==> config.mk <==
export PLATFORM = ihp-sg13g2
export DESIGN_NAME = ahb2apb_bridge_mux
export DESIGN_NICKNAME = d
export VERILOG_FILES = /design/src/rtl/ahb2apb_pkg.sv /design/src/rtl/ahb2apb_strb_gen.sv /design/src/rtl/ahb2apb_bridge_mux.sv
export SDC_FILE = /design/constraint.sdc
export NUM_CORES = 1
export LEC_CHECK = 0
export BUFFER_PORTS_ARGS = -buffer_cell sg13g2_buf_2
export CAP_MARGIN = 5
export CORE_ASPECT_RATIO = 0.5
export CORE_MARGIN = 20
export CORE_UTILIZATION = 43
export CTS_CLUSTER_DIAMETER = 200
export DETAILED_ROUTE_END_ITERATION = 12
export GPL_ROUTABILITY_DRIVEN = 0
export PLACE_DENSITY = 0.78
export SLEW_MARGIN = 20
export SYNTH_ARGS = -nofsm -noshare
export SYNTH_HDL_FRONTEND = slang
export SYNTH_HIERARCHICAL = 1
export SYNTH_SLANG_ARGS = --single-unit
==> constraint.sdc <==
create_clock -name HCLK -period 0.9 [get_ports HCLK]
set_input_delay 0 -clock HCLK [delete_from_list [all_inputs] [get_ports HCLK]]
set_output_delay 0 -clock HCLK [all_outputs]
set_load 0.01 [all_outputs]
==> src/rtl/ahb2apb_pkg.sv <==
// Shared types and helpers for the AHB-Lite to APB4 multi-slave bridge.
// Holds the FSM state encoding, AHB encodings and the byte-strobe helper.
package ahb2apb_pkg;

  typedef enum logic [2:0] {
    ST_IDLE   = 3'd0,
    ST_PEND   = 3'd1,
    ST_SETUP  = 3'd2,
    ST_ACCESS = 3'd3,
    ST_RDONE  = 3'd4,
    ST_ERR1   = 3'd5,
    ST_ERR2   = 3'd6
  } state_t;

  localparam logic [1:0] HTRANS_IDLE   = 2'b00;
  localparam logic [1:0] HTRANS_BUSY   = 2'b01;
  localparam logic [1:0] HTRANS_NONSEQ = 2'b10;
  localparam logic [1:0] HTRANS_SEQ    = 2'b11;

  localparam logic HRESP_OKAY  = 1'b0;
  localparam logic HRESP_ERROR = 1'b1;

  // Byte lanes covered by a 2^size access at addr_lo on a 2^bus_log2-byte bus.
  // Result is 8 lanes wide; narrower buses use the low lanes only.
  function automatic logic [7:0] strb_from_size(input logic [2:0] size,
                                                input logic [2:0] addr_lo,
                                                input logic [2:0] bus_log2);
    logic [7:0] lane_mask;
    logic [2:0] base;
    lane_mask = 8'hFF;
    base      = 3'd0;
    if (size < bus_log2) begin
      case (size)
        3'd0:    begin lane_mask = 8'h01; base = addr_lo;                end
        3'd1:    begin lane_mask = 8'h03; base = {addr_lo[2:1], 1'b0};   end
        default: begin lane_mask = 8'h0F; base = {addr_lo[2], 2'b00};    end
      endcase
    end
    return lane_mask << base;
  endfunction

endpackage

==> src/rtl/ahb2apb_strb_gen.sv <==
// PSTRB generator: write byte strobes from HSIZE and the low address bits.
// Reads always produce an all-zero strobe.
module ahb2apb_strb_gen
  import ahb2apb_pkg::*;
#(
  parameter int DATAWIDTH = 32
) (
  input  logic [2:0]             hsize,
  input  logic [2:0]             haddr_lo,
  input  logic                   hwrite,
  output logic [DATAWIDTH/8-1:0] pstrb
);

  localparam logic [2:0] BUS_LOG2 = (DATAWIDTH == 64) ? 3'd3 : 3'd2;

  logic [2:0] lane_addr;
  logic [7:0] strb_full;
  logic       unused_strb;

  // On a 32-bit bus address bit 2 selects a different word, not a lane.
  assign lane_addr   = (DATAWIDTH == 64) ? haddr_lo : {1'b0, haddr_lo[1:0]};
  assign strb_full   = strb_from_size(hsize, lane_addr, BUS_LOG2);
  assign pstrb       = hwrite ? strb_full[DATAWIDTH/8-1:0] : '0;
  assign unused_strb = ^strb_full;

endmodule

==> src/rtl/ahb2apb_bridge_mux.sv <==
// AHB-Lite to APB4 bridge with HADDR-decoded slave selects, wait states,
// APB timeout and two-cycle AHB ERROR responses. APB side steps on PCLKEN.
module ahb2apb_bridge_mux
  import ahb2apb_pkg::*;
#(
  parameter int ADDRWIDTH   = 16,
  parameter int DATAWIDTH   = 32,
  parameter int NUM_PSEL    = 4,
  parameter int RDATA_IFREG = 1,
  parameter int TIMEOUT     = 0
) (
  input  logic                          HCLK,
  input  logic                          HRESET,
  input  logic                          HSEL,
  input  logic [ADDRWIDTH-1:0]          HADDR,
  input  logic [1:0]                    HTRANS,
  input  logic                          HWRITE,
  input  logic [2:0]                    HSIZE,
  input  logic [3:0]                    HPROT,
  input  logic [DATAWIDTH-1:0]          HWDATA,
  input  logic                          HREADY,
  output logic                          HREADYOUT,
  output logic                          HRESP,
  output logic [DATAWIDTH-1:0]          HRDATA,
  input  logic                          PCLKEN,
  output logic [NUM_PSEL-1:0]           PSEL,
  output logic                          PENABLE,
  output logic [ADDRWIDTH-1:0]          PADDR,
  output logic                          PWRITE,
  output logic [DATAWIDTH-1:0]          PWDATA,
  output logic [DATAWIDTH/8-1:0]        PSTRB,
  output logic [2:0]                    PPROT,
  input  logic [NUM_PSEL*DATAWIDTH-1:0] PRDATA,
  input  logic [NUM_PSEL-1:0]           PREADY,
  input  logic [NUM_PSEL-1:0]           PSLVERR,
  output logic                          APBACTIVE
);

  localparam int SEL_BITS = (NUM_PSEL > 1) ? $clog2(NUM_PSEL) : 1;
  localparam int TCNT_W   = (TIMEOUT > 1) ? $clog2(TIMEOUT + 1) : 1;
  localparam logic [SEL_BITS:0] NUM_PSEL_W = (SEL_BITS + 1)'(NUM_PSEL);
  localparam logic [TCNT_W-1:0] TLAST      = TCNT_W'((TIMEOUT > 0) ? TIMEOUT - 1 : 0);

  state_t                  state_reg, state_next;
  logic [ADDRWIDTH-1:0]    paddr_reg;
  logic                    pwrite_reg;
  logic [SEL_BITS-1:0]     idx_reg;
  logic [2:0]              pprot_reg;
  logic [DATAWIDTH/8-1:0]  pstrb_reg;
  logic [DATAWIDTH-1:0]    pwdata_reg;
  logic [DATAWIDTH-1:0]    hrdata_reg;
  logic [TCNT_W-1:0]       tcnt_reg;

  logic                    req;
  logic                    accept;
  logic [SEL_BITS-1:0]     hit_idx;
  logic                    decode_ok;
  logic [DATAWIDTH/8-1:0]  strb_new;
  logic [DATAWIDTH-1:0]    prdata_arr [NUM_PSEL];
  logic [DATAWIDTH-1:0]    prdata_sel;
  logic                    pready_sel;
  logic                    pslverr_sel;
  logic                    apb_sel;
  logic                    done;
  logic                    timeout_hit;
  logic                    rd_bypass;
  logic                    unused_ok;

  // req ignores HREADYOUT; the FSM only consults it in states driving HREADYOUT=1.
  assign req       = HSEL & HREADY & HTRANS[1];
  assign accept    = req & HREADYOUT;
  assign hit_idx   = HADDR[ADDRWIDTH-1 -: SEL_BITS];
  assign decode_ok = {1'b0, hit_idx} < NUM_PSEL_W;
  assign unused_ok = ^{HPROT[3:2], HTRANS[0]};

  ahb2apb_strb_gen #(.DATAWIDTH(DATAWIDTH)) u_strb (
    .hsize    (HSIZE),
    .haddr_lo (HADDR[2:0]),
    .hwrite   (HWRITE),
    .pstrb    (strb_new)
  );

  assign apb_sel = (state_reg == ST_SETUP) || (state_reg == ST_ACCESS);

  genvar gi;
  generate
    for (gi = 0; gi < NUM_PSEL; gi++) begin : g_slave
      assign prdata_arr[gi] = PRDATA[gi*DATAWIDTH +: DATAWIDTH];
      assign PSEL[gi]       = apb_sel && (idx_reg == SEL_BITS'(gi));
    end
  endgenerate

  always_comb begin
    prdata_sel  = '0;
    pready_sel  = 1'b0;
    pslverr_sel = 1'b0;
    for (int i = 0; i < NUM_PSEL; i++) begin
      if (idx_reg == SEL_BITS'(i)) begin
        prdata_sel  = prdata_arr[i];
        pready_sel  = PREADY[i];
        pslverr_sel = PSLVERR[i];
      end
    end
  end

  assign done        = (state_reg == ST_ACCESS) && PCLKEN && pready_sel;
  assign timeout_hit = (TIMEOUT != 0) && (state_reg == ST_ACCESS) && PCLKEN &&
                       !pready_sel && (tcnt_reg == TLAST);

  always_comb begin
    state_next = state_reg;
    HREADYOUT  = 1'b1;
    HRESP      = HRESP_OKAY;
    rd_bypass  = 1'b0;
    case (state_reg)
      ST_IDLE: begin
        if (req) state_next = decode_ok ? ST_PEND : ST_ERR1;
      end
      ST_PEND: begin
        HREADYOUT = 1'b0;
        if (PCLKEN) state_next = ST_SETUP;
      end
      ST_SETUP: begin
        HREADYOUT = 1'b0;
        if (PCLKEN) state_next = ST_ACCESS;
      end
      ST_ACCESS: begin
        HREADYOUT = 1'b0;
        if (done) begin
          if (pslverr_sel) begin
            state_next = ST_ERR1;
          end else if (RDATA_IFREG != 0) begin
            state_next = ST_RDONE;
          end else begin
            HREADYOUT  = 1'b1;
            rd_bypass  = 1'b1;
            state_next = req ? (decode_ok ? ST_PEND : ST_ERR1) : ST_IDLE;
          end
        end else if (timeout_hit) begin
          state_next = ST_ERR1;
        end
      end
      ST_RDONE: begin
        state_next = req ? (decode_ok ? ST_PEND : ST_ERR1) : ST_IDLE;
      end
      ST_ERR1: begin
        HREADYOUT  = 1'b0;
        HRESP      = HRESP_ERROR;
        state_next = ST_ERR2;
      end
      ST_ERR2: begin
        HRESP      = HRESP_ERROR;
        state_next = req ? (decode_ok ? ST_PEND : ST_ERR1) : ST_IDLE;
      end
      default: state_next = ST_IDLE;
    endcase
  end

  always_ff @(posedge HCLK) begin
    if (HRESET) begin
      state_reg  <= ST_IDLE;
      paddr_reg  <= '0;
      pwrite_reg <= 1'b0;
      idx_reg    <= '0;
      pprot_reg  <= '0;
      pstrb_reg  <= '0;
      pwdata_reg <= '0;
      hrdata_reg <= '0;
      tcnt_reg   <= '0;
    end else begin
      state_reg <= state_next;
      if (accept) begin
        paddr_reg  <= {HADDR[ADDRWIDTH-1:2], 2'b00};
        pwrite_reg <= HWRITE;
        idx_reg    <= hit_idx;
        pprot_reg  <= {~HPROT[0], 1'b0, HPROT[1]};
        pstrb_reg  <= strb_new;
      end
      // HWDATA is the data phase of the accepted write, valid while pending.
      if (state_reg == ST_PEND && pwrite_reg) pwdata_reg <= HWDATA;
      if (state_reg == ST_SETUP) begin
        tcnt_reg <= '0;
      end else if (state_reg == ST_ACCESS && PCLKEN && !pready_sel) begin
        tcnt_reg <= tcnt_reg + TCNT_W'(1);
      end
      if (done && !pslverr_sel) hrdata_reg <= prdata_sel;
    end
  end

  assign HRDATA    = rd_bypass ? prdata_sel : hrdata_reg;
  assign PENABLE   = (state_reg == ST_ACCESS);
  assign PADDR     = paddr_reg;
  assign PWRITE    = pwrite_reg;
  assign PWDATA    = pwdata_reg;
  assign PSTRB     = pstrb_reg;
  assign PPROT     = pprot_reg;
  assign APBACTIVE = (HSEL & HTRANS[1]) | (state_reg != ST_IDLE);

endmodule

# After elaboration in Yosys (flattened, before gate mapping)
# Cells that the tools add are included.
dict set report op_classes {
  bitwise_logic 6
  n_eq_ne 14
  n_lt_le_gt_ge 1
  n_mux 26
  n_reduce_logical 18
  n_shift 1
}
# operator n
set ops {}
lappend ops {{32-bit 2-to-1 mux} 4}
lappend ops {{3-bit case mux with 6 select lines} 1}
lappend ops {{3-bit 2-to-1 mux} 5}
lappend ops {{1-bit 2-to-1 mux} 12}
lappend ops {{3-bit equality test (second input constant)} 3}
lappend ops {{1-bit logical AND} 8}
lappend ops {{8-bit 2-to-1 mux} 1}
lappend ops {{4-bit case mux with 2 select lines} 1}
lappend ops {{8-bit by 3-bit left shift with 4-bit output} 1}
lappend ops {{3-bit by 1-bit equality test with 1-bit output (second input constant)} 2}
lappend ops {{3-bit by 2-bit equality test with 1-bit output (second input constant)} 2}
lappend ops {{3-bit logical NOT} 2}
lappend ops {{2-bit inequality test (second input constant)} 3}
lappend ops {{1-bit bitwise AND} 4}
lappend ops {{2-bit equality test (second input constant)} 2}
lappend ops {{4-bit 2-to-1 mux} 1}
lappend ops {{2-bit case mux with 2 select lines} 1}
lappend ops {{4-bit AND reduction} 1}
lappend ops {{2-bit OR reduction} 2}
lappend ops {{4-bit OR reduction} 1}
lappend ops {{3-bit by 2-bit less-than comparator with 1-bit output (second input constant)} 1}
lappend ops {{3-bit nonzero test} 1}
lappend ops {{2-bit by 1-bit equality test with 1-bit output (second input constant)} 1}
lappend ops {{2-bit logical NOT} 1}
lappend ops {{5 further kinds} 5}
dict set report word_totals {
  input_bits 199
  register_bits 90
}

# Depth between registers and ports, before layout
# Gate-level depths: netlist of run 1.
dict set report logic_depth {
  depth_word 8
  ltp_mapped 8
  depth_no_buf 4
}

# Modules after synthesis
# The synthesis of run 1 kept the hierarchy.
# mod area_per_inst_um2 cells_per_inst instances seq_area_each_um2
set modules_own_cells {}
lappend modules_own_cells {ahb2apb_bridge_mux 9300.6 485 1 4311.0}
lappend modules_own_cells {ahb2apb_strb_gen 78.0 9 1 0.0}

# Least setup slack after synthesis of run 1
# Ideal clock, no wire load.
dict set report synth_path {
  path_type {reg2reg}
  startpoint {register idx_reg[0]}
  endpoint {register hrdata_reg[31]}
  t_arrival_ns 0.858
  stages_incl_launch_ff 7
  n_path_buf 3
  synth_period_minus_slack_ns 0.987
  required_time_ns 0.771
  path_slack_ns -0.087
  setup_ns 0.129
  cell_sequence {dfrbpq_1 -> buf_8 -> mux4_1 -> buf_2 -> buf_2 -> o21ai_1 -> a21oi_1}
}
dict set report synth_via {
  elab_chain_len 7
}
# item line
set synth_rtl {}
lappend synth_rtl {{from (decl)} ahb2apb_bridge_mux.sv:47} ;# logic [SEL_BITS-1:0] idx_reg;
lappend synth_rtl {{from (signal assigned)} ahb2apb_bridge_mux.sv:175} ;# idx_reg <= hit_idx;
lappend synth_rtl {{2-bit logical NOT} ahb2apb_bridge_mux.sv:98} ;# if (idx_reg == SEL_BITS'(i)) begin
lappend synth_rtl {{1-bit 2-to-1 mux (4 in a row)} ahb2apb_bridge_mux.sv:98}
lappend synth_rtl {{1-bit logical AND / 1-bit logical NOT (equally long branches)} {ahb2apb_bridge_mux.sv:106, ahb2apb_bridge_mux.sv:186}}
lappend synth_rtl {{1-bit logical AND} ahb2apb_bridge_mux.sv:186} ;# if (done && !pslverr_sel) hrdata_reg <= prdata_sel;
lappend synth_rtl {{to (signal assigned)} ahb2apb_bridge_mux.sv:186}
lappend synth_rtl {{to (decl)} ahb2apb_bridge_mux.sv:51} ;# logic [DATAWIDTH-1:0] hrdata_reg;
# Parallel ways exist; a longest one is shown, timed or not.
# A chain may end at the register's enable or synchronous reset.

# Final worst setup path of run 1
dict set report layout_path {
  startpoint {register idx_reg[0]}
  endpoint {register hrdata_reg[9]}
}
# The elaborated chain is that of the path after synthesis.

==> summary.txt, run 1 <==
Global router's overall resource usage: 0.1112
Placement Rows: 26
Maximum achievable frequency: 969.7 MHz
Sequential area share after synthesis: 0.4597
Total inserted antenna cells: 0
Final-report setup violation count: 93
Number of nets still failing antenna checks after routing: 0
Max-fanout violation count: 1
# Taps: 0
Largest fanout of any net on the critical path: 8
# H-tree levels: 4
Number of top-level pins: 295
R2R depth: 5
Initial DRC Count: 339
Most common library cell in the layout ignoring fill and taps: sg13g2_buf_2
CTS Root Buffer Type: sg13g2_buf_8
Worst hold margin: 0.06341 ns
Comb pwr share: 0.118
Width of the chip: 248.9 um
Time the worst path needs with I/O delays and setup: 1.031 ns
Peak supply drop: 7.721 mV
Failing checks: max-fanout violations, negative setup slack
Normalized max-slew margin: 0.8947
Core ar.: 20470 um2
Top_reg_cell synth: sg13g2_dfrbpq_1
DR vias: 5647
Required time of the critical path: 1.07 ns
Worst path arrival time: 1.20 ns
Average footprint of a synthesized cell: 18.99 um2
DRT Pass-1 Iters: 4
First-pass GRT wire length: 44.92 mm
Run status: finished, violations left
Transition time at the pin with the least slew margin: 0.2641 ns
Dpl hpwl: 23.33 mm
Number of standard cells after synthesis: 494
Worst-case clock skew: 0.004982 ns
Commonest cells after routing, fill and taps aside: sg13g2_buf_2 (304), sg13g2_nand2_2 (92), sg13g2_tiehi (88), sg13g2_dfrbpq_1 (83)
Maximum clock insertion buffer count: 2
Number of clock sinks seen by CTS: 88
End point of the critical path: hrdata_reg[9]$_SDFFE_PP0P_
Initial antenna violation count: 0
Sum of routed wire length over all layers: 31.38 mm
Power density relative to cell area: 654.7 nW/um2
Worst Setup Slack, final: -0.1313 ns
Height of the die: 144.4 um
Clock latency at the later pin of the worst-skew pair: 0.30 ns
Mean number of vias per cell: 5.547
Share of cells above drive strength 1: 0.5354
Maximum number of pins on one net before global-route repair: 17
Remaining design rule violation count: 0
XOR/XNOR share of the synthesized area: 0.001548
Post-synthesis cell type count: 30
Final cycle utilization of the critical path: 1.146
Max cap viols: 0
Capture instance of the worst register-to-register path: hrdata_reg[9]$_SDFFE_PP0P_
Flip-flop and latch count after synthesis: 88
Hold path startpoint: HSIZE[0]
Type of the worst setup path: reg2reg
GRT Residual Overflow: 0
Internal: 8.782 mW
Switching component of the power: 1.789 mW
Area Growth Syn to Fin: 72.18%
Layout Cell Area excl Fill: 16150 um2
Post-synthesis simple-gate area fraction: 0.1629
Number of hold violations in the final report: 0
Pins over their slew limit: 0
TritonCTS clock tree: done
Pleak: 453.4 nW
Number of global-route vias before repair: 5753
Worst setup startpoint: idx_reg[0]$_SDFFE_PP0P_
Beginning of the worst register-to-register path: idx_reg[0]$_SDFFE_PP0P_
Combinational family with the most area after synthesis: simple AND/OR/NAND/NOR gates
Setup Total Neg Slack: -6.277 ns
Kind of end point of the critical path: flop
Total cell area at the placement stage: 13160 um2
Netlist Area Pre-Place: 9379 um2
Area enclosed by the die boundary: 35940 um2
Clock-pin slew on the worst setup and hold paths: 0.03 ns
Total of buffers placed on input and output ports: 288
Startpoint class of the critical path: flop
Share of cell area taken by muxes after synthesis: 0.1463
Unrepaired setup endpoints after global routing: yes
Count of synthesis-stage warnings from yosys: 4
Initial core utilization: 0.4581
Sequential power share: 0.508
CTS buffer count: 17
Fraction of power spent switching nets: 0.1693
Area fraction in compound gates after synthesis: 0.1368
Clock network fraction of total power: 0.374
Number of nets in the finished design: 1211
Hold/Removal Path Class: in2reg
Wire length per cell: 30.82 um
R2R Setup Slk: -0.13 ns
[logic make-up (layout without fill, tap and decap cells)]
logic type                Yosys count  after routing
and+or+nand+nor                   181            181
AOI/OAI and AO/OA                 129            129
DFF                                88             88
buffers and inverters              57            492
muxes                              36             36
other                               2             91
xor gates and xnor gates            1              1
[metrics by stage]
| stage | setup slack, ns | utilization | total power, mW | instances |
|---|---|---|---|---|
| after floorplan | -0.06483 | - | 5.885 | 583 |
| after global placement | -0.08712 | 0.6428 | 6.331 | 917 |
| after detailed placement | -0.1300 | 0.6428 | 6.356 | 917 |
| after CTS | -0.1273 | 0.7716 | 10.52 | 1012 |
| after global routing | -0.2049 | 0.7887 | 10.83 | 1018 |
| final | -0.1313 | 0.7887 | 10.57 | 1018 |
[power by group through the flow]
stage / Combinational, mW / Sequential [mW] / Clock, mW
floorplan: 0.465 / 5.42 / 0
global placement: 0.911 / 5.42 / 0
detailed placement: 0.935 / 5.42 / 0
CTS: 1.16 / 5.37 / 3.99
global route: 1.32 / 5.38 / 4.14
finish: 1.25 / 5.38 / 3.95
[critical path, stage by stage (launching register included)]
cell and delay [ns]:
sg13g2_dfrbpq_2 0.24, sg13g2_mux4_1 0.27, sg13g2_buf_2 0.11, sg13g2_buf_8 0.09, sg13g2_o21ai_1 0.10, sg13g2_a21oi_1 0.09
[area by class of cell]
| cell class | count | area (um2) |
|---|---|---|
| Fill cell | 751 | 4326 |
| Timing Repair Buffer | 465 | 5675 |
| Tie cell | 91 | 660.4 |
| Multi-Input combinational cell | 347 | 4676 |
| Clock inverter | 8 | 43.55 |
| Sequential cell | 88 | 4320 |
| Clock buffer | 17 | 749.3 |
| Inverter | 2 | 23.59 |
[synth_stat cells, types with 2 or more instances]
master           count  area [um2]
sg13g2_inv_1         2       10.89
sg13g2_nand2b_1      8       72.58
sg13g2_buf_1        12       87.09
sg13g2_mux4_1       36        1372
sg13g2_nand2_2      21       228.6
sg13g2_nor3_1        4       36.29
sg13g2_buf_4         5       72.58
sg13g2_nand3_1      35       317.5
sg13g2_nand2_1      90       653.2
sg13g2_nor2_1        7       50.80
sg13g2_buf_2        19       172.4
sg13g2_o21ai_1      41       372.0
sg13g2_nor2b_1       6       54.43
sg13g2_a21oi_2      20       290.3
sg13g2_buf_8        16       377.4
sg13g2_dfrbpq_1     88        4311
sg13g2_a21oi_1      67       607.8
sg13g2_buf_16        3       136.1
sg13g2_and2_1        3       27.22
[routing by layer]
metal / wire length [um] / global-route usage / up-vias
Metal1: - / - / 2794
Metal4: 1305 / 0.004587 / 0
Metal3: 10450 / 0.1335 / 179
Metal5: 0 / 0 / -
Metal2: 19620 / 0.3290 / 2674
[worst min path at each step]
stage / to / slack (ns) / depth (start not counted)
final: PSTRB[0]$_SDFFE_PP0P_ / 0.06 / 5
after detailed placement: PWDATA[2]$_SDFFE_PP0P_ / 0.17 / 3
after global routing: hrdata_reg[10]$_SDFFE_PP0P_ / 0.04 / 4
after CTS: PSTRB[0]$_SDFFE_PP0P_ / 0.04 / 5
after floorplan: APBACTIVE / 0.09 / 2
after global placement: PWDATA[16]$_SDFFE_PP0P_ / 0.17 / 3
[timing repair]
action                                  in CTS  in global routing
endpoints found under the hold margin       55                  0
endpoints found under the setup margin      95                 95
gates resized for setup                    129                 38
hold buffers                                52                  0
setup buffers                               21                  7
pin swaps                                   52                 22
gates cloned                                 0                  0
Power figures use the tool's default switching activity.
==> run 2, diff against run 1 <==
BUFFER_PORTS_ARGS = default   (was -buffer_cell sg13g2_buf_2)
CORE_UTILIZATION = 57   (was 43)
DONT_BUFFER_PORTS = 1   (was default)
PLACE_DENSITY = 0.77   (was 0.78)
==> run 2 against run 1 <==
The run ends with negative hold slack, max-fanout violations, negative setup slack unresolved. Via count decreased by 23%. Clock power decreased by 1%. Combinational power decreased by 37%. Critical path depth increased by 1. Power decreased by 4.6%. Sequential share of layout area increased by 7.0 points. Design area decreased by 21%. Global-route usage decreased by 0.16 points. Non-clock buffer count decreased by 337. Setup slack got worse by 0.064 ns. Sequential power about the same. Register-to-register slack got worse by 0.06 ns.
==> summary.txt, run 2 (synthesis results as in run 1) <==
Total cell area at the placement stage: 10390 um2
Beginning of the worst register-to-register path: idx_reg[0]$_SDFFE_PP0P_
Worst setup startpoint: idx_reg[0]$_SDFFE_PP0P_
Capture instance of the worst register-to-register path: hrdata_reg[11]$_SDFFE_PP0P_
Largest fanout of any net on the critical path: 3
Maximum achievable frequency: 913.1 MHz
GRT Residual Overflow: 0
Maximum number of pins on one net before global-route repair: 89
TritonCTS clock tree: done
Time the worst path needs with I/O delays and setup: 1.095 ns
Number of fillers in the final layout: 513
Peak supply drop: 21.84 mV
Max-fanout violation count: 1
Minimum setup slack after placement: -0.4739 ns
DRT Pass-1 Iters: 4
Height of the die: 130.7 um
Metal4 wire len: 693 um
Number of global-route vias before repair: 4364
DR vias: 4334
Commonest cells after routing, fill and taps aside: sg13g2_tiehi (88), sg13g2_dfrbpq_1 (83), sg13g2_nand2_2 (73), sg13g2_a21oi_2 (53), sg13g2_o21ai_1 (41)
Number of clock sinks seen by CTS: 88
# H-tree levels: 4
Kind of end point of the critical path: flop
Mean number of vias per cell: 6.364
CTS buffer count: 17
Metal2 demand-to-capacity share in global routing: 0.2922
Total of buffers placed on input and output ports: 0
Worst hold margin: -0.2353 ns
Clock latency at the later pin of the worst-skew pair: 0.29 ns
Worst Setup Slack, final: -0.1951 ns
Failing checks: negative hold slack, max-fanout violations, negative setup slack
Cell total after placement: 609
Dpl hpwl: 18.72 mm
Final std cells w/o fill: 681
CTS Root Buffer Type: sg13g2_buf_8
Share of cells above drive strength 1: 0.3539
Number of nets in the finished design: 874
Power density relative to cell area: 787.7 nW/um2
Remaining design rule violation count: 0
Width of the chip: 221.4 um
First-pass GRT wire length: 35.21 mm
R2R Setup Slk: -0.20 ns
Max cap viols: 0
Number of hold violations in the final report: 88
Initial antenna violation count: 0
Normalized max-slew margin: 0.9188
Final-report setup violation count: 93
Layout Cell Area excl Fill: 12800 um2
Unrepaired setup endpoints after global routing: yes
Clock-pin slew on the worst setup and hold paths: 0.03 ns
Most common library cell in the layout ignoring fill and taps: sg13g2_tiehi
Run status: finished, violations left
Transition time at the pin with the least slew margin: 0.2035 ns
Setup Total Neg Slack: -7.632 ns
Busiest grt layer: Metal2
Hold/Removal Path Class: in2reg
Power, Total: 10.08 mW
Pleak: 320.2 nW
Worst-case clock skew: 0.007261 ns
Type of the worst setup path: reg2reg
End point of the critical path: hrdata_reg[11]$_SDFFE_PP0P_
Metal3 layer usage reported by global route: 0.1581
Global router's overall resource usage: 0.1096
Placement Rows: 23
Multi-input gate area: 4621 um2
R2R depth: 6
Number of top-level pins: 295
Startpoint class of the critical path: flop
Final standard cell utilization of the core: 0.8136
Total area of sequential cells: 4320 um2
Worst path arrival time: 1.26 ns
Hold-critical path depth: 1
# Taps: 0
Number of nets still failing antenna checks after routing: 0
Core ar.: 15730 um2
Metal4 global-route usage: 0.0009088
Initial DRC Count: 237
Metal3 wirelength from detailed routing: 10.01 mm
Maximum clock insertion buffer count: 2
Area enclosed by the die boundary: 28940 um2
Required time of the critical path: 1.06 ns
Hold path startpoint: HRESET
Area Growth Syn to Fin: 36.49%
Final cycle utilization of the critical path: 1.217
Wire length per cell: 36.74 um
Total inserted antenna cells: 0
Hold-fix buffer count after cts: 20
Pins over their slew limit: 0
Length of routed wiring on Metal2: 14.24 mm
Initial core utilization: 0.5961
Sum of routed wire length over all layers: 25.02 mm
run 2: cell types whose count changed in the layout (fill, tap and decap cells not counted), sizes merged:
cell / change
buf: -305
dlygate4sd3: -32
run 2: worst max-delay path, cell delays in order (launching register included):
cell	delay [ns]
sg13g2_dfrbpq_2	0.22
sg13g2_buf_8	0.09
sg13g2_mux4_1	0.26
sg13g2_buf_4	0.11
sg13g2_buf_1	0.08
sg13g2_o21ai_1	0.11
sg13g2_a21oi_1	0.10
run 2: power by group:
group | internal [mW] | switching [mW]
logic | 0.460 | 0.322
registers | 5.35 | 0.0355
clock network | 2.68 | 1.23
run 2: worst min path at each step:
stage                              endpoint
CTS                 PWDATA[31]$_SDFFE_PP0P_
finish              PWDATA[24]$_SDFFE_PP0P_
floorplan                         APBACTIVE
global placement     PWDATA[4]$_SDFFE_PP0P_
global route        PWDATA[24]$_SDFFE_PP0P_
detailed placement  PWDATA[31]$_SDFFE_PP0P_
run 2: layout make-up:
| class | count | area share |
|---|---|---|
| Multi-Input combinational cell | 347 | 0.3610 |
| Timing Repair Buffer | 128 | 0.1861 |
| Clock inverter | 8 | 0.003402 |
| Tie cell | 91 | 0.05159 |
| Sequential cell | 88 | 0.3375 |
| Clock buffer | 17 | 0.05854 |
| Inverter | 2 | 0.001843 |
run 2: per-layer routing:
| metal | part of all wire | vias to the layer above |
|---|---|---|
| Metal5 | 0.0031 | - |
| Metal3 | 0.40 | 120 |
| Metal1 | - | 2123 |
| Metal4 | 0.028 | 6 |
| Metal2 | 0.57 | 2085 |
run 2: repair_timing:
action	CTS	global route
pin swaps	54	20
hold endpoints to repair	88	87
gates resized for setup	120	40
setup endpoints to repair	95	95
setup buffers	19	9
==> run 3, diff against run 2 <==
CELL_PAD_IN_SITES_DETAIL_PLACEMENT = 2   (was default)
CELL_PAD_IN_SITES_GLOBAL_PLACEMENT = 2   (was default)
CORE_UTILIZATION = 35   (was 57)
PLACE_DENSITY = 0.76   (was 0.77)
==> run 3 against run 2 <==
The run still ends with negative hold slack, max-fanout violations, negative setup slack unresolved. Sequential share of layout area decreased by 1.1 points. Die area increased by 46%. Sequential cell count unchanged. Clock skew decreased by 0.0025 ns. Count of clock-buffer cells in the layout increased by 7. Sequential power about the same. Fmax increased by 2.9%. Non-clock buffer count increased by 23.
==> summary.txt, run 3 (synthesis results as in run 1) <==
Switching component of the power: 1.728 mW
Normalized max-slew margin: 0.9127
Largest fanout of any net on the critical path: 8
Maximum achievable frequency: 939.6 MHz
Number of top-level pins: 295
Area enclosed by the die boundary: 42290 um2
Layout Cell Area excl Fill: 13240 um2
Number of clock sinks seen by CTS: 88
Number of nets still failing antenna checks after routing: 0
Remaining design rule violation count: 0
Run status: finished, violations left
# H-tree levels: 4
Busiest grt layer: Metal2
DR vias: 4246
Mean number of vias per cell: 5.972
Initial core utilization: 0.3706
Worst hold margin: -0.2383 ns
TritonCTS clock tree: done
Hold path startpoint: HRESET
Clock network fraction of total power: 0.399
Global router's overall resource usage: 0.08398
Maximum number of pins on one net before global-route repair: 89
Capture instance of the worst register-to-register path: hrdata_reg[14]$_SDFFE_PP0P_
Number of nets in the finished design: 897
Total cell area at the placement stage: 10600 um2
Required time of the critical path: 0.90 ns
CTS Root Buffer Type: sg13g2_buf_8
R2R Setup Slk: -0.13 ns
Metal2 demand-to-capacity share in global routing: 0.2447
Core ar.: 25310 um2
Number of hold violations in the final report: 88
Sum of routed wire length over all layers: 28.18 mm
Kind of end point of the critical path: output port
Type of the worst setup path: reg2out
Maximum clock insertion buffer count: 2
Number of global-route vias before repair: 4724
Total of buffers placed on input and output ports: 0
Total inserted antenna cells: 0
DRT Pass-1 Iters: 4
Pins over their slew limit: 0
R2R depth: 5
Failing checks: negative hold slack, max-fanout violations, negative setup slack
Commonest cells after routing, fill and taps aside: sg13g2_tiehi (88), sg13g2_dfrbpq_1 (83), sg13g2_nand2_2 (72), sg13g2_a21oi_2 (47)
Final cycle utilization of the critical path: 1.183
Dpl hpwl: 21.39 mm
Final standard cell utilization of the core: 0.5231
Pleak: 863.9 nW
Time the worst path needs with I/O delays and setup: 1.064 ns
Power density relative to cell area: 782.0 nW/um2
Worst Setup Slack, final: -0.1643 ns
Placement Rows: 29
Initial antenna violation count: 0
Max-fanout violation count: 1
GRT Residual Overflow: 0
Worst path arrival time: 1.06 ns
# Taps: 0
Wire length per cell: 39.63 um
Transition time at the pin with the least slew margin: 0.2189 ns
Height of the die: 155.8 um
Initial DRC Count: 173
Final-report setup violation count: 94
Width of the chip: 271.5 um
CTS buffer count: 17
Internal: 8.625 mW
Sequential power share: 0.521
Hold/Removal Path Class: in2reg
Worst Hold Endpoint: PWDATA[10]$_SDFFE_PP0P_
Fraction of power spent switching nets: 0.1669
Clock latency at the later pin of the worst-skew pair: 0.29 ns
Metal4 global-route usage: 0
Unrepaired setup endpoints after global routing: yes
First-pass GRT wire length: 39.37 mm
Beginning of the worst register-to-register path: idx_reg[0]$_SDFFE_PP0P_
Max cap viols: 0
Startpoint class of the critical path: flop
Area Growth Syn to Fin: 41.17%
Hold-critical path depth: 1
Share of cells above drive strength 1: 0.3291
Most common library cell in the layout ignoring fill and taps: sg13g2_tiehi
Metal3 layer usage reported by global route: 0.1077
Minimum setup slack after placement: -0.1762 ns
Comb pwr share: 0.080
Peak supply drop: 16.54 mV
Clock-pin slew on the worst setup and hold paths: 0.03 ns
Worst-case clock skew: 0.004715 ns
-- run 3: changes by cell type in the layout (fill, tap and decap cells not counted), sizes merged --
cell / delta
buf: +9
dlygate4sd3: +21
-- run 3: how the worst max path moves through the flow --
stage	startpoint	to	slack [ns]	depth (start not counted)
2_1_floorplan	state_reg[2]$_SDFFE_PP0P_	hrdata_reg[31]$_SDFFE_PP0P_	-0.06	8
3_3_place_gp	state_reg[1]$_SDFFE_PP0P_	hrdata_reg[0]$_SDFFE_PP0P_	-0.10	6
3_5_place_dp	idx_reg[0]$_SDFFE_PP0P_	hrdata_reg[14]$_SDFFE_PP0P_	-0.18	5
4_1_cts	idx_reg[0]$_SDFFE_PP0P_	hrdata_reg[5]$_SDFFE_PP0P_	-0.13	5
5_1_grt	state_reg[2]$_SDFFE_PP0P_	hrdata_reg[6]$_SDFFE_PP0P_	-0.22	7
6_report	idx_reg[0]$_SDFFE_PP0P_	PSEL[1]	-0.16	4
-- run 3: area by class of cell --
class	count	area (um2)
flip-flops and latches	88	4320
clock inverters	8	43.55
fillers	1462	12070
multi-input cells	347	4580
tie cells	91	660.4
repair buffers	151	2825
inverters	2	10.89
clock buffers	24	800.2
-- run 3: per-stage QoR --
stage	TNS [ns]	hold WS, ns	instances	power, mW
2_1_floorplan	-2.109	0.09016	583	5.885
3_3_place_gp	-3.823	0.09371	614	6.014
3_5_place_dp	-7.412	0.1030	614	6.027
4_1_cts	-5.797	-0.2183	699	10.38
5_1_grt	-11.16	-0.2258	711	10.66
6_report	-6.055	-0.2383	711	10.35
-- run 3: power groups by stage --
stage               clock, mW  sequential (mW)  combinational (mW)
global route             4.39             5.39               0.886
global placement            0             5.44               0.578
floorplan                   0             5.42               0.465
CTS                      4.21             5.39               0.776
finish                   4.13             5.39               0.832
detailed placement          0             5.44               0.591
-- run 3: routing by layer --
metal	routed length [um]	part of all wire
Metal2	18480	0.66
Metal5	0	0
Metal4	124	0.0044
Metal3	9567	0.34
-- run 3: what timing repair did --
item                       in CTS  in global routing
pin swaps                      22                 51
gates resized for setup        49                 94
hold buffers                   35                  6
setup endpoints to repair      96                 95
hold endpoints to repair       88                 88
setup buffers                  21                  8
-- run 3: critical path: stages, from the launching register on --
cell	delay, ns
sg13g2_dfrbpq_2	0.23
sg13g2_buf_4	0.16
sg13g2_inv_1	0.10
sg13g2_nor3_2	0.15
sg13g2_buf_2	0.12
